==> config.mk <==
export PLATFORM = ihp-sg13g2
export DESIGN_NAME = fifo_write_arbiter_flat
export DESIGN_NICKNAME = d
export VERILOG_FILES = /design/src/rtl/fifo_ctrl_pkg.sv /design/src/rtl/fifo_write_arbiter_if.sv /design/src/rtl/fifo_write_arbiter_rr.sv /design/src/rtl/fifo_write_arbiter.sv /design/src/flat_wrapper.sv
export SDC_FILE = /design/constraint.sdc
export NUM_CORES = 1
export LEC_CHECK = 0
export ABC_AREA = 1
export BUFFER_PORTS_ARGS = -buffer_cell sg13g2_buf_2
export CORE_MARGIN = 20
export CORE_UTILIZATION = 49
export DETAILED_ROUTE_END_ITERATION = 8
export PLACE_DENSITY_LB_ADDON = 0.15
export SYNTH_ARGS = -nofsm -noshare
export SYNTH_HDL_FRONTEND = slang
export SYNTH_SLANG_ARGS = --single-unit
==> constraint.sdc <==
create_clock -name clock -period 1.5 [get_ports clock]
set_input_delay 0.075 -clock clock [delete_from_list [all_inputs] [get_ports clock]]
set_output_delay 0.075 -clock clock [all_outputs]
set_load 0.005 [all_outputs]
==> src/rtl/fifo_ctrl_pkg.sv <==
// fifo_ctrl_pkg: shared FSM encoding and index-width helper for FIFO-side schedulers.
package fifo_ctrl_pkg;
    typedef enum logic {ST_ARB = 1'b0, ST_WRITE = 1'b1} state_t;

    function automatic int idx_width(input int n);
        return (n > 1) ? $clog2(n) : 1;
    endfunction
endpackage

==> src/rtl/fifo_write_arbiter_if.sv <==
// fifo_write_arbiter_if: producer request bus plus FIFO write port seen by the arbiter.
interface fifo_write_arbiter_if import fifo_ctrl_pkg::*; #(
    parameter int NUM_REQ    = 4,
    parameter int DATA_WIDTH = 8
);
    localparam int IW = idx_width(NUM_REQ);
    logic [NUM_REQ-1:0]            req;
    logic [NUM_REQ*DATA_WIDTH-1:0] req_data;
    logic [NUM_REQ-1:0]            ack;
    logic                          fifo_full;
    logic                          fifo_write_en;
    logic [DATA_WIDTH-1:0]         fifo_data_in;
    logic [IW-1:0]                 grant_id;
    logic                          busy;
    logic                          stall;

    modport master (
        output req, req_data, fifo_full,
        input  ack, fifo_write_en, fifo_data_in, grant_id, busy, stall
    );

    modport slave (
        input  req, req_data, fifo_full,
        output ack, fifo_write_en, fifo_data_in, grant_id, busy, stall
    );
endinterface

==> src/rtl/fifo_write_arbiter_rr.sv <==
// rr_arbiter: combinational round-robin pick, searching from last+1 and wrapping.
module rr_arbiter import fifo_ctrl_pkg::*; #(
    parameter int NUM_REQ = 4,
    parameter int IW      = idx_width(NUM_REQ)
) (
    input  logic [NUM_REQ-1:0] req,
    input  logic [IW-1:0]      last,
    output logic [NUM_REQ-1:0] grant,
    output logic [IW-1:0]      idx
);
    // Walk the ring backwards so the closest requester after last is assigned last and wins.
    always_comb begin
        grant = '0;
        idx   = last;
        for (int k = NUM_REQ; k >= 1; k--) begin
            if (req[(int'(last) + k) % NUM_REQ]) begin
                grant = NUM_REQ'(1) << ((int'(last) + k) % NUM_REQ);
                idx   = IW'((int'(last) + k) % NUM_REQ);
            end
        end
    end
endmodule

==> src/rtl/fifo_write_arbiter.sv <==
// fifo_write_arbiter: round-robin sharing of one edge-triggered FIFO write port,
// one registered write pulse per grant followed by a forced idle cycle.
module fifo_write_arbiter import fifo_ctrl_pkg::*; #(
    parameter int NUM_REQ    = 4,
    parameter int DATA_WIDTH = 8
) (
    input logic                clock,
    input logic                reset_n,
    fifo_write_arbiter_if.slave bus
);
    localparam int IW = idx_width(NUM_REQ);

    state_t                  state, state_next;
    logic                    go;
    logic [NUM_REQ-1:0]      grant, ack_q;
    logic [IW-1:0]           win, grant_id_q;
    logic [DATA_WIDTH-1:0]   data_q;

    rr_arbiter #(.NUM_REQ(NUM_REQ), .IW(IW)) u_rr (
        .req   (bus.req),
        .last  (grant_id_q),
        .grant (grant),
        .idx   (win)
    );

    always_comb begin
        go         = (state == ST_ARB) && |bus.req && !bus.fifo_full;
        state_next = go ? ST_WRITE : ST_ARB;
    end

    always_ff @(posedge clock or negedge reset_n) begin
        if (!reset_n) begin
            state      <= ST_ARB;
            ack_q      <= '0;
            data_q     <= '0;
            grant_id_q <= IW'(NUM_REQ - 1);
        end else begin
            state <= state_next;
            ack_q <= go ? grant : '0;
            if (go) begin
                data_q     <= bus.req_data[win*DATA_WIDTH +: DATA_WIDTH];
                grant_id_q <= win;
            end
        end
    end

    // The write pulse is exactly the WRITE state, so it is a flop output with no extra logic.
    assign bus.fifo_write_en = (state == ST_WRITE);
    assign bus.busy          = (state == ST_WRITE);
    assign bus.ack           = ack_q;
    assign bus.fifo_data_in  = data_q;
    assign bus.grant_id      = grant_id_q;
    assign bus.stall         = (state == ST_ARB) && |bus.req && bus.fifo_full;
endmodule

==> src/flat_wrapper.sv <==
// flat-port wrapper written by rule: the top's interface ports become plain ports
module fifo_write_arbiter_flat import fifo_ctrl_pkg::*;
#(
    parameter int NUM_REQ    = 4,
    parameter int DATA_WIDTH = 8
)
  (clock, reset_n, bus_req, bus_req_data, bus_fifo_full, bus_ack, bus_fifo_write_en, bus_fifo_data_in, bus_grant_id, bus_busy, bus_stall);
  fifo_write_arbiter_if #(.NUM_REQ(NUM_REQ), .DATA_WIDTH(DATA_WIDTH)) bus_i ();
  input logic clock;
  input logic reset_n;
  input wire logic [$bits(bus_i.req)-1:0] bus_req;
  input wire logic [$bits(bus_i.req_data)-1:0] bus_req_data;
  input wire logic [$bits(bus_i.fifo_full)-1:0] bus_fifo_full;
  output wire logic [$bits(bus_i.ack)-1:0] bus_ack;
  output wire logic [$bits(bus_i.fifo_write_en)-1:0] bus_fifo_write_en;
  output wire logic [$bits(bus_i.fifo_data_in)-1:0] bus_fifo_data_in;
  output wire logic [$bits(bus_i.grant_id)-1:0] bus_grant_id;
  output wire logic [$bits(bus_i.busy)-1:0] bus_busy;
  output wire logic [$bits(bus_i.stall)-1:0] bus_stall;
  assign bus_i.req = bus_req;
  assign bus_i.req_data = bus_req_data;
  assign bus_i.fifo_full = bus_fifo_full;
  assign bus_ack = bus_i.ack;
  assign bus_fifo_write_en = bus_i.fifo_write_en;
  assign bus_fifo_data_in = bus_i.fifo_data_in;
  assign bus_grant_id = bus_i.grant_id;
  assign bus_busy = bus_i.busy;
  assign bus_stall = bus_i.stall;
  fifo_write_arbiter #(.NUM_REQ(NUM_REQ), .DATA_WIDTH(DATA_WIDTH)) u_core (.clock(clock), .reset_n(reset_n), .bus(bus_i));
endmodule
==> metrics.md, run 1 <==
| Metric | Value |
|---|---|
| Core ar. | `0.00389 mm2` |
| Critical Path AT | `1.47 ns` |
| HP Class | `in2reg` |
| GR Overflow Total | `0` |
| Clk sink count | `15` |
| Fin area | `0.00269 mm2` |
| Fill count | `216` |
| GPL Wtd Cong | `0.597` |
| Starting density of the core | `0.524` |
| I/O Buffers | `55` |
| Comb pwr share | `0.611` |
| Clock network power share | `0.062` |
| Max Slew Vio Count | `0` |
| Routed WL | `5.80 mm` |
| HPWL reported at the end of detailed placement | `4.70 mm` |
| Synth area leaders | `dfrbpq_1 (36%), nand3_1 (12%), nand2_1 (12%), nand2b_1 (8.9%), inv_1 (5.6%)` |
| Antenna violations before repair | `0` |
| Switching power | `1070 uW` |
| CTS root buffer | `buf_2` |
| Fin. Hold Viols | `0` |
| Vias in the first global route | `1392` |
| # hold bufs at CTS | `0` |
| Share of the synthesized area in the top cell type | `0.360` |
| Synth warn | `1` |
| Sequential-to-total area share from yosys stat | `0.360` |
| DP Area | `0.00256 mm2` |
| Syn_area_per_cell | `12.1 um2` |
| Distinct cells, synth | `22` |
| DR WL/cell | `23.9 um` |
| Max Fclk | `0.706 GHz` |
| Clock Latency Late Sink | `0.18 ns` |
| Mapped cell area | `0.00204 mm2` |
| FP Rows | `16` |
| Die Ht | `105 um` |
| Flop pwr share | `0.327` |
| Primary FF master, synth | `dfrbpq_1` |
| Largest net degree at the start of global routing | `9` |
| Num CTS Buffers | `5` |
| VDD IR-drop max | `7.06 mV` |
| Tap cells | `0` |
| P&R area growth vs syn | `32.1%` |
| FF+latch count, synth | `15` |
| Crit. Startpoint | `u_core.bus.grant_id[0]` |
| CTS clk-pin slew, worst paths | `0.05 ns` |
| Critical Path RT | `1.56 ns` |
| CTS tree | `built` |
| Layout cell share with drive strength beyond 1 | `0.321` |
| Vias per cell | `5.65` |
| Sw Ratio | `0.421` |
| Worst slew margin | `0.913` |
| Minimum clock period after layout | `1.42 ns` |
| Worst setup SP type | `flop` |
| Syn_nets | `208` |
| Max-fanout violation count | `0` |
| DR pass1 iterations | `4` |
| HP Start | `bus_fifo_full` |
| Worst clock skew | `0.00346 ns` |
| Die area | `0.0109 mm2` |
| All-Layer GR Usage | `0.0732` |
| Die W | `105 um` |
| Status | `finished, final reports clean` |
| Worst Setup End Kind | `flop` |
| CP Class | `reg2reg` |
| Final setup viols | `0` |
| Final TNS setup | `0 ns` |
| Total Nets Final | `283` |
| DRC viols | `0` |
| Max Cap Viol | `0` |
| Remaining antenna violation count after routing | `0` |
| Most frequent cells in the layout | `buf_2 (62), nand2_1 (29), nand3_1 (27)` |
| Diode count | `0` |
| Commonest non-fill, non-tap cell in the layout | `buf_2` |
| First-pass GRT wire length | `8.78 mm` |
| IO Count | `56` |
| Post-synth top area cell | `dfrbpq_1` |
| RR Startpoint | `u_core.bus.grant_id[0]` |
| Leakage | `0.0874 uW` |
| Internal power | `1470 uW` |
| Tcrit/Tclk final | `0.945` |
| Vias | `1373` |
| Clock Path Buffers | `2` |
| H-tree levels | `2` |
| CP Max Fanout | `7` |
| Worst-margin pin slew | `0.218 ns` |
| Power density cells | `945 mW/mm2` |
| Post-Synthesis Cells | `169` |
| Drt initial violations | `89` |
[power groups by stage]
stage          sequential [uW]  clock [uW]  combinational, uW
2_1_floorplan              812           0                977
3_3_place_gp               825           0               1280
3_5_place_dp               834           0               1360
4_1_cts                    830         161               1370
5_1_grt                    846         175               1720
6_report                   832         159               1560
[metrics by stage]
step | power, uW | cells | util | hold slack [ns] | setup slack [ns]
after detailed placement | 2190 | 233 | 0.658 | 0.265 | -0.0234
after global placement | 2110 | 233 | 0.658 | 0.260 | 0.112
final | 2550 | 243 | 0.693 | 0.0701 | 0.0826
after global routing | 2740 | 243 | 0.693 | 0.0600 | -0.0347
after CTS | 2360 | 239 | 0.672 | 0.0762 | 0.0171
after floorplan | 1790 | 169 | - | 0.172 | 0.199
[final cells by class]
cell class,instances,area [um2],area share
Clock buffer,5,45.4,0.0168
Sequential cell,15,738,0.274
Multi-Input combinational cell,127,1130,0.421
Inverter,22,122,0.0451
Clock inverter,1,5.44,0.00202
Timing Repair Buffer,73,650,0.241
[per-layer routing]
metal / global-route usage / wire length (um)
Metal2: 0.194 / 3060
Metal5: 0 / 0
Metal4: 0.00409 / 347
Metal3: 0.108 / 2400
[path summary, 6_finish.rpt]
kind	slack [ns]	depth (start not counted)	endpoint
min in group asynchronous	0.15	1	u_core.bus.fifo_data_in[2]
min	0.07	2	u_core.bus.busy
max in group asynchronous	1.06	2	u_core.bus.ack[2]
max	0.08	12	u_core.bus.fifo_data_in[5]
min reg2reg	0.31	2	u_core.bus.fifo_data_in[0]
max reg2reg	0.08	12	u_core.bus.fifo_data_in[5]
[synthesized netlist by cell type, types with 2 or more instances]
cell / n
a21oi_1: 8
inv_1: 21
nand3_1: 27
buf_1: 2
nor3_1: 3
o21ai_1: 8
nand2_1: 33
dfrbpq_1: 15
nor2_1: 13
nand2b_1: 20
nor4_1: 2
buf_8: 3
nor2b_1: 3
nand2_2: 2
nand4_1: 2
[logic make-up after synthesis]
family,synth area share
buffers and inverters,0.101
AO/OA/AOI/OAI,0.0827
flip-flops,0.360
XOR/XNOR,0.0142
AND/OR/NAND/NOR,0.441
[registers in the layout (all words and copies together) (netlist names)]
| signal | cells |
|---|---|
| u_core.bus.grant_id | 2 |
| u_core.bus.busy | 1 |
| u_core.bus.fifo_data_in | 8 |
| u_core.bus.ack | 4 |
[critical path, cell delays in order, from the launching register on]
cell      delay [ns]
dfrbpq_2        0.23
buf_2           0.12
nor2_1          0.06
nor3_2          0.15
nor2_2          0.07
nand2_2         0.06
nand2_2         0.07
nand2_2         0.06
nand2_2         0.12
buf_2           0.13
nand2b_1        0.04
nand3_1         0.11
nand3_1         0.07
[timing repair]
| item | 4_1_cts | 5_1_grt |
|---|---|---|
| setup buffers | 0 | 4 |
| pin swaps | 0 | 5 |
| endpoints found under the setup margin | 5 | 8 |
| gates resized for setup | 2 | 12 |
Power figures use the tool's default switching activity.
==> inputs of run 2 (changes only) <==
- CORE_UTILIZATION: 49 -> 50
- PLACE_DENSITY: default -> 0.79
- PLACE_DENSITY_LB_ADDON: 0.15 -> default
- SYNTH_HIERARCHICAL: default -> 1
==> metrics.md, run 2 <==
| Metric | Value |
|---|---|
| Status | `finished, final reports clean` |
| Sequential Area | `737 um2 (-0.25%)` |
| Layout cell share with drive strength beyond 1 | `0.448 (+0.127)` |
| P&R area growth vs syn | `35.0%` |
| Vias | `1422 (+3.6%)` |
| First-pass GRT wire length | `8.71 mm (-0.73%)` |
| Commonest non-fill, non-tap cell in the layout | `nand2_1` |
| Syn_nets | `244 (+17%)` |
| DR WL/cell | `19.5 um (-18%)` |
| Vias per cell | `4.94 (-13%)` |
| DP Area | `0.00304 mm2 (+19%)` |
| Max-fanout violation count | `0 (unchanged)` |
| Fin area | `0.00330 mm2 (+22%)` |
| CP Class | `reg2reg` |
| Vias in the first global route | `1512 (+8.6%)` |
| Primary FF master, synth | `dfrbpq_1` |
| H-tree levels | `2 (unchanged)` |
| FP Rows | `17 (+1)` |
| # placed instances | `279 (+20%)` |
| Most frequent cells in the layout | `nand2_1 (73), buf_2 (56), nand2_2 (30)` |
| Count leader, synth | `nand2_1` |
| Clock Path Buffers | `2 (unchanged)` |
| GPL Wtd Cong | `0.577 (-3.3%)` |
| CP Max Fanout | `7 (unchanged)` |
| Share of the synthesized area in the top cell type | `0.301 (-0.0594)` |
| Synth area leaders | `dfrbpq_1 (30%), nand2_1 (26%), nor2b_1 (7.8%), nand2_2 (7.6%), nor2_1 (4.2%)` |
| Worst Setup End Kind | `flop` |
| Sequential-to-total area share from yosys stat | `0.301 (-0.0594)` |
| Layout Cells excl Fill | `288 (+19%)` |
| Mapped cell area | `0.00244 mm2 (+20%)` |
| Max Slew Vio Count | `0 (unchanged)` |
| Worst setup SP type | `flop` |
| DR pass1 iterations | `4 (unchanged)` |
| Largest register FFs | `8 (unchanged)` |
| Die Ht | `110 um (+5.1%)` |
| Syn_area_per_cell | `11.9 um2 (-1.3%)` |
| HPWL reported at the end of detailed placement | `4.56 mm (-3.1%)` |
| All-Layer GR Usage | `0.0634 (-0.00983)` |
| Core ar. | `0.00447 mm2 (+15%)` |
| Tap cells | `0 (unchanged)` |
| Final setup viols | `0 (unchanged)` |
| Largest net degree at the start of global routing | `9 (unchanged)` |
| Fin. Hold Viols | `0 (unchanged)` |
| Distinct cells, synth | `24 (+9.1%)` |
| Drt initial violations | `55 (-38%)` |
| Num CTS Buffers | `5 (unchanged)` |
| Die area | `0.0121 mm2 (+11%)` |
| Routed WL | `5.62 mm (-3.2%)` |
| Worst clock skew | `0.00325 ns (-0.000209 ns)` |
| Total Nets Final | `328 (+16%)` |
| Starting density of the core | `0.546 (+0.0218)` |
| Diode count | `0 (unchanged)` |
| Max Cap Viol | `0 (unchanged)` |
| Remaining antenna violation count after routing | `0 (unchanged)` |
| Max Fclk | `0.688 GHz (-2.5%)` |
| IO Count | `56 (unchanged)` |
| FF+latch count, synth | `15 (unchanged)` |
| Fill count | `231 (+6.9%)` |
| Critical Path AT | `1.51 ns (+0.04 ns)` |
| Final TNS setup | `0 ns (unchanged)` |
| Multi-input gate area | `0.00152 mm2 (+34%)` |
| DRC viols | `0 (unchanged)` |
| Die W | `110 um (+5.1%)` |
| Synth warn | `5 (+4)` |
| Worst-margin pin slew | `0.270 ns (+0.0523 ns)` |
| Synth top cells by count | `nand2_1 (86), nor2b_1 (21), nand2_2 (17), dfrbpq_1 (15), nor2_1 (14)` |
| Hold WS | `0.0950 ns (+0.0249 ns)` |
| Antenna violations before repair | `0 (unchanged)` |
| RSZ-0062 raised after global routing | `true` |
| CTS tree | `built` |
| # hold bufs at CTS | `0 (unchanged)` |
| GR Overflow Total | `0 (unchanged)` |
| Minimum clock period after layout | `1.45 ns (+0.0366 ns)` |
| Post-synth top area cell | `dfrbpq_1` |
| I/O Buffers | `55 (unchanged)` |
| Tcrit/Tclk final | `0.969 (+0.0244)` |
| Clk sink count | `15 (unchanged)` |
| CTS clk-pin slew, worst paths | `0.04 ns (about the same)` |
| HP Class | `in2async` |
| Post-Synthesis Cells | `205 (+21%)` |
| Clock Latency Late Sink | `0.18 ns (about the same)` |
| CTS root buffer | `buf_4` |
| Worst slew margin | `0.892 (-0.0209)` |
| Critical Path RT | `1.56 ns (about the same)` |
## run 2: changes by cell type after synthesis, moves of 5 or more
cell      change
nand2b_1     -18
nor2b_1      +18
nand2_1      +53
nand2_2      +15
a21oi_1       -5
nand3_1      -19
inv_1        -13
## run 2: through the flow
stage / utilization / worst slack, ns
after floorplan: - / 0.0342
after global placement: 0.680 / -0.00952
after detailed placement: 0.680 / -0.0185
after CTS: 0.697 / 0.0130
after global routing: 0.737 / -0.0219
final: 0.737 / 0.0460
## run 2: area by class of cell
cell class | count | area share
clock inverter | 1 | 0.00165
inverter | 13 | 0.0308
clock buffer | 5 | 0.0220
multi-input combinational | 169 | 0.461
timing repair buffer | 85 | 0.261
sequential | 15 | 0.223
## run 2: logic make-up after synthesis
logic type / count (synthesis) / synth area share
flops: 15 / 0.301
buf+inv: 21 / 0.117
xor+xnor: 2 / 0.0119
compound gates: 10 / 0.0423
simple gates: 157 / 0.527
## run 2: path summary, 6_finish.rpt
check,from,to,slack [ns],depth (start not counted)
min reg2reg,u_core/bus.fifo_data_in[1],u_core/bus.fifo_data_in[1],0.30,2
max in group asynchronous,reset_n,u_core/bus.fifo_data_in[0],0.96,3
max reg2reg,u_core/bus.grant_id[0],u_core/bus.fifo_data_in[4],0.05,17
min,reset_n,u_core/bus.ack[2],0.09,1
max,u_core/bus.grant_id[0],u_core/bus.fifo_data_in[4],0.05,17
min in group clock,bus_fifo_full,u_core/bus.fifo_data_in[5],0.13,4
## run 2: routing by layer
metal   up-vias  wire length, um  GRT usage
Metal1      803                -          -
Metal2      610             2710      0.137
Metal3        9             2870      0.118
Metal4        0               38          0
Metal5        -                0          0
## run 2: timing repair
action | in CTS | in global routing
endpoints found under the setup margin | 5 | 8
pin swaps | 0 | 9
endpoints found under the hold margin | 0 | 0
setup buffers | 0 | 3
resized for setup | 1 | 35
## run 2: worst max-delay path, cell delays in order (launching register included)
cell and delay, ns:
dfrbpq_2 0.19, inv_4 0.05, buf_4 0.11, nand2_1 0.07, nor2b_1 0.10, nor2_2 0.07, nand2_2 0.05, nand2b_1 0.07
nand2_2 0.04, xnor2_1 0.11, buf_8 0.12, buf_1 0.08, nand2_1 0.06, nand2_1 0.04, nor2b_1 0.03, nor2_1 0.06
nand2_1 0.08, nand2_2 0.03
Power of run 2 is left out: the tool's default activity adds up to more than one toggle a clock period on the data nets, which glitch-free logic cannot reach.
==> inputs of run 3 (changes only) <==
- BUFFER_PORTS_ARGS: -buffer_cell sg13g2_buf_2 -> -buffer_cell sg13g2_buf_1
- CORE_UTILIZATION: 50 -> 47
- CTS_CLUSTER_SIZE: default -> 4
- PLACE_DENSITY: 0.79 -> 0.75
==> metrics.md, run 3 (same netlist as run 2, synthesis figures left out) <==
| Metric | Value |
|---|---|
| Status | `finished, final reports clean` |
| GPL Wtd Cong | `0.531 (-8.0%)` |
| Drt initial violations | `97 (+76%)` |
| Die W | `112 um (+2.0%)` |
| Tcrit/Tclk final | `0.981 (+0.0120)` |
| Worst-margin pin slew | `0.290 ns (+0.0201 ns)` |
| Die Ht | `112 um (+2.0%)` |
| CP Class | `reg2reg` |
| Clk sink count | `15 (unchanged)` |
| GR Layer Usage Metal4 | `0 (unchanged)` |
| Antenna violations before repair | `0 (unchanged)` |
| DR pass1 iterations | `4 (unchanged)` |
| Metal2 Use GR | `0.173 (+0.0359)` |
| Diode count | `0 (unchanged)` |
| Layer with the highest usage | `Metal2` |
| Final setup viols | `0 (unchanged)` |
| DRC viols | `0 (unchanged)` |
| Vias per cell | `5.16 (+4.5%)` |
| Cell count of the worst reg-to-reg path | `16 (-1)` |
| Most frequent cells in the layout | `buf_1 (77), nand2_1 (72), nand2_2 (31)` |
| Largest net degree at the start of global routing | `9 (unchanged)` |
| Clock Path Buffers | `2 (unchanged)` |
| Fill count | `275 (+19%)` |
| Tap cells | `0 (unchanged)` |
| Fin area | `0.00323 mm2 (-2.0%)` |
| FF-to-FF setup slack | `0.03 ns (-0.02 ns)` |
| Max-fanout violation count | `0 (unchanged)` |
| Worst setup SP type | `flop` |
| Vias in the first global route | `1526 (+0.93%)` |
| Critical Path RT | `1.56 ns (about the same)` |
| CTS root buffer | `buf_4` |
| Vias | `1507 (+6.0%)` |
| Largest register FFs | `8 (unchanged)` |
| Minimum clock period after layout | `1.47 ns (+0.0180 ns)` |
| Commonest non-fill, non-tap cell in the layout | `buf_1` |
| Grt Metal3 use | `0.0973 (-0.0208)` |
| Worst clock skew | `0.00223 ns (-0.00102 ns)` |
| All-Layer GR Usage | `0.0650 (+0.00166)` |
| Worst Setup End Kind | `flop` |
| IO Count | `56 (unchanged)` |
| Remaining antenna violation count after routing | `0 (unchanged)` |
| Worst slew margin | `0.884 (-0.00802)` |
| HP Class | `in2reg` |
| Starting density of the core | `0.502 (-0.0442)` |
| HPWL reported at the end of detailed placement | `4.69 mm (+2.8%)` |
| DP Area | `0.00293 mm2 (-3.6%)` |
| CTS tree | `built` |
| Critical Path AT | `1.53 ns (+0.02 ns)` |
| Max Fclk | `0.679 GHz (-1.2%)` |
| Layout cell share with drive strength beyond 1 | `0.267 (-0.181)` |
| Die area | `0.0126 mm2 (+4.0%)` |
| CTS clk-pin slew, worst paths | `0.03 ns (about the same)` |
| Total Nets Final | `332 (+1.2%)` |
| Worst Hold Depth | `2` |
| P&R area growth vs syn | `32.3%` |
| Num CTS Buffers | `5 (unchanged)` |
| Routed WL | `5.87 mm (+4.4%)` |
| Max Slew Vio Count | `0 (unchanged)` |
| # hold bufs at CTS | `0 (unchanged)` |
| GR Overflow Total | `0 (unchanged)` |
| I/O Buffers | `55 (unchanged)` |
| CP Max Fanout | `8 (+1)` |
| Max Cap Viol | `0 (unchanged)` |
| FP Rows | `18 (+1)` |
| DR WL/cell | `20.1 um (+3.0%)` |
| Fin. Hold Viols | `0 (unchanged)` |
| H-tree levels | `2 (unchanged)` |
| Clock Latency Late Sink | `0.18 ns (about the same)` |
| RSZ-0062 raised after global routing | `true` |
| Core ar. | `0.00487 mm2 (+8.8%)` |
| First-pass GRT wire length | `9.01 mm (+3.5%)` |
==> run 3: changes by cell type in the layout (fill, tap and decap cells not counted), sizes merged <==
cell,before,now
buf,90,94
==> run 3: critical path, cell delays in order, from the launching register on <==
cell and delay (ns):
dfrbpq_2 0.20, inv_4 0.06, buf_8 0.08, a21oi_2 0.08
nand2_2 0.07, o21ai_1 0.06, nand2b_1 0.10, nand2_2 0.05
xnor2_1 0.12, buf_8 0.11, inv_8 0.04, buf_8 0.07
nand2_2 0.04, nor2b_2 0.08, nor2_2 0.08, nand2_2 0.06
nand2_1 0.05
==> run 3: through the flow <==
step           instances  hold WS [ns]   util  worst slack, ns  TNS (ns)
5_1_grt              292        0.0521  0.664          -0.0480    -0.154
4_1_cts              290        0.0540  0.623          0.00448         0
3_5_place_dp         282         0.244  0.602          -0.0746    -0.419
3_3_place_gp         282         0.233  0.602          -0.0262   -0.0586
2_1_floorplan        205         0.163      -           0.0342         0
6_report             292        0.0657  0.664           0.0280         0
==> run 3: layout make-up <==
cell class                      instances  area (um2)  area share
Multi-Input combinational cell        169        1520       0.471
Timing Repair Buffer                   89         787       0.244
Sequential cell                        15         738       0.229
Inverter                               13         105      0.0326
Clock buffer                            5        72.6      0.0225
Clock inverter                          1        5.44     0.00168
==> run 3: what timing repair did <==
item / in CTS / in global routing
setup buffers: 2 / 2
resized for setup: 5 / 39
endpoints found under the hold margin: 0 / 0
cloned: 0 / 0
endpoints found under the setup margin: 8 / 9
pin swaps: 1 / 12
==> run 3: worst paths after layout <==
path,start,to
worst max-delay path,u_core/bus.grant_id[0],u_core/bus.fifo_data_in[7]
worst min-delay path,bus_fifo_full,u_core/bus.busy
worst max register to register,u_core/bus.grant_id[0],u_core/bus.fifo_data_in[7]
worst min register to register,u_core/bus.fifo_data_in[5],u_core/bus.fifo_data_in[5]
max in group asynchronous,reset_n,u_core/bus.fifo_data_in[2]
min in group asynchronous,reset_n,u_core/bus.fifo_data_in[4]
==> run 3: metal layers <==
| metal | wire (um) | vias up |
|---|---|---|
| Metal5 | 0 | - |
| Metal3 | 2470 | 50 |
| Metal1 | - | 815 |
| Metal2 | 3150 | 642 |
| Metal4 | 246 | 0 |
Power of run 3 is left out for the same reason.
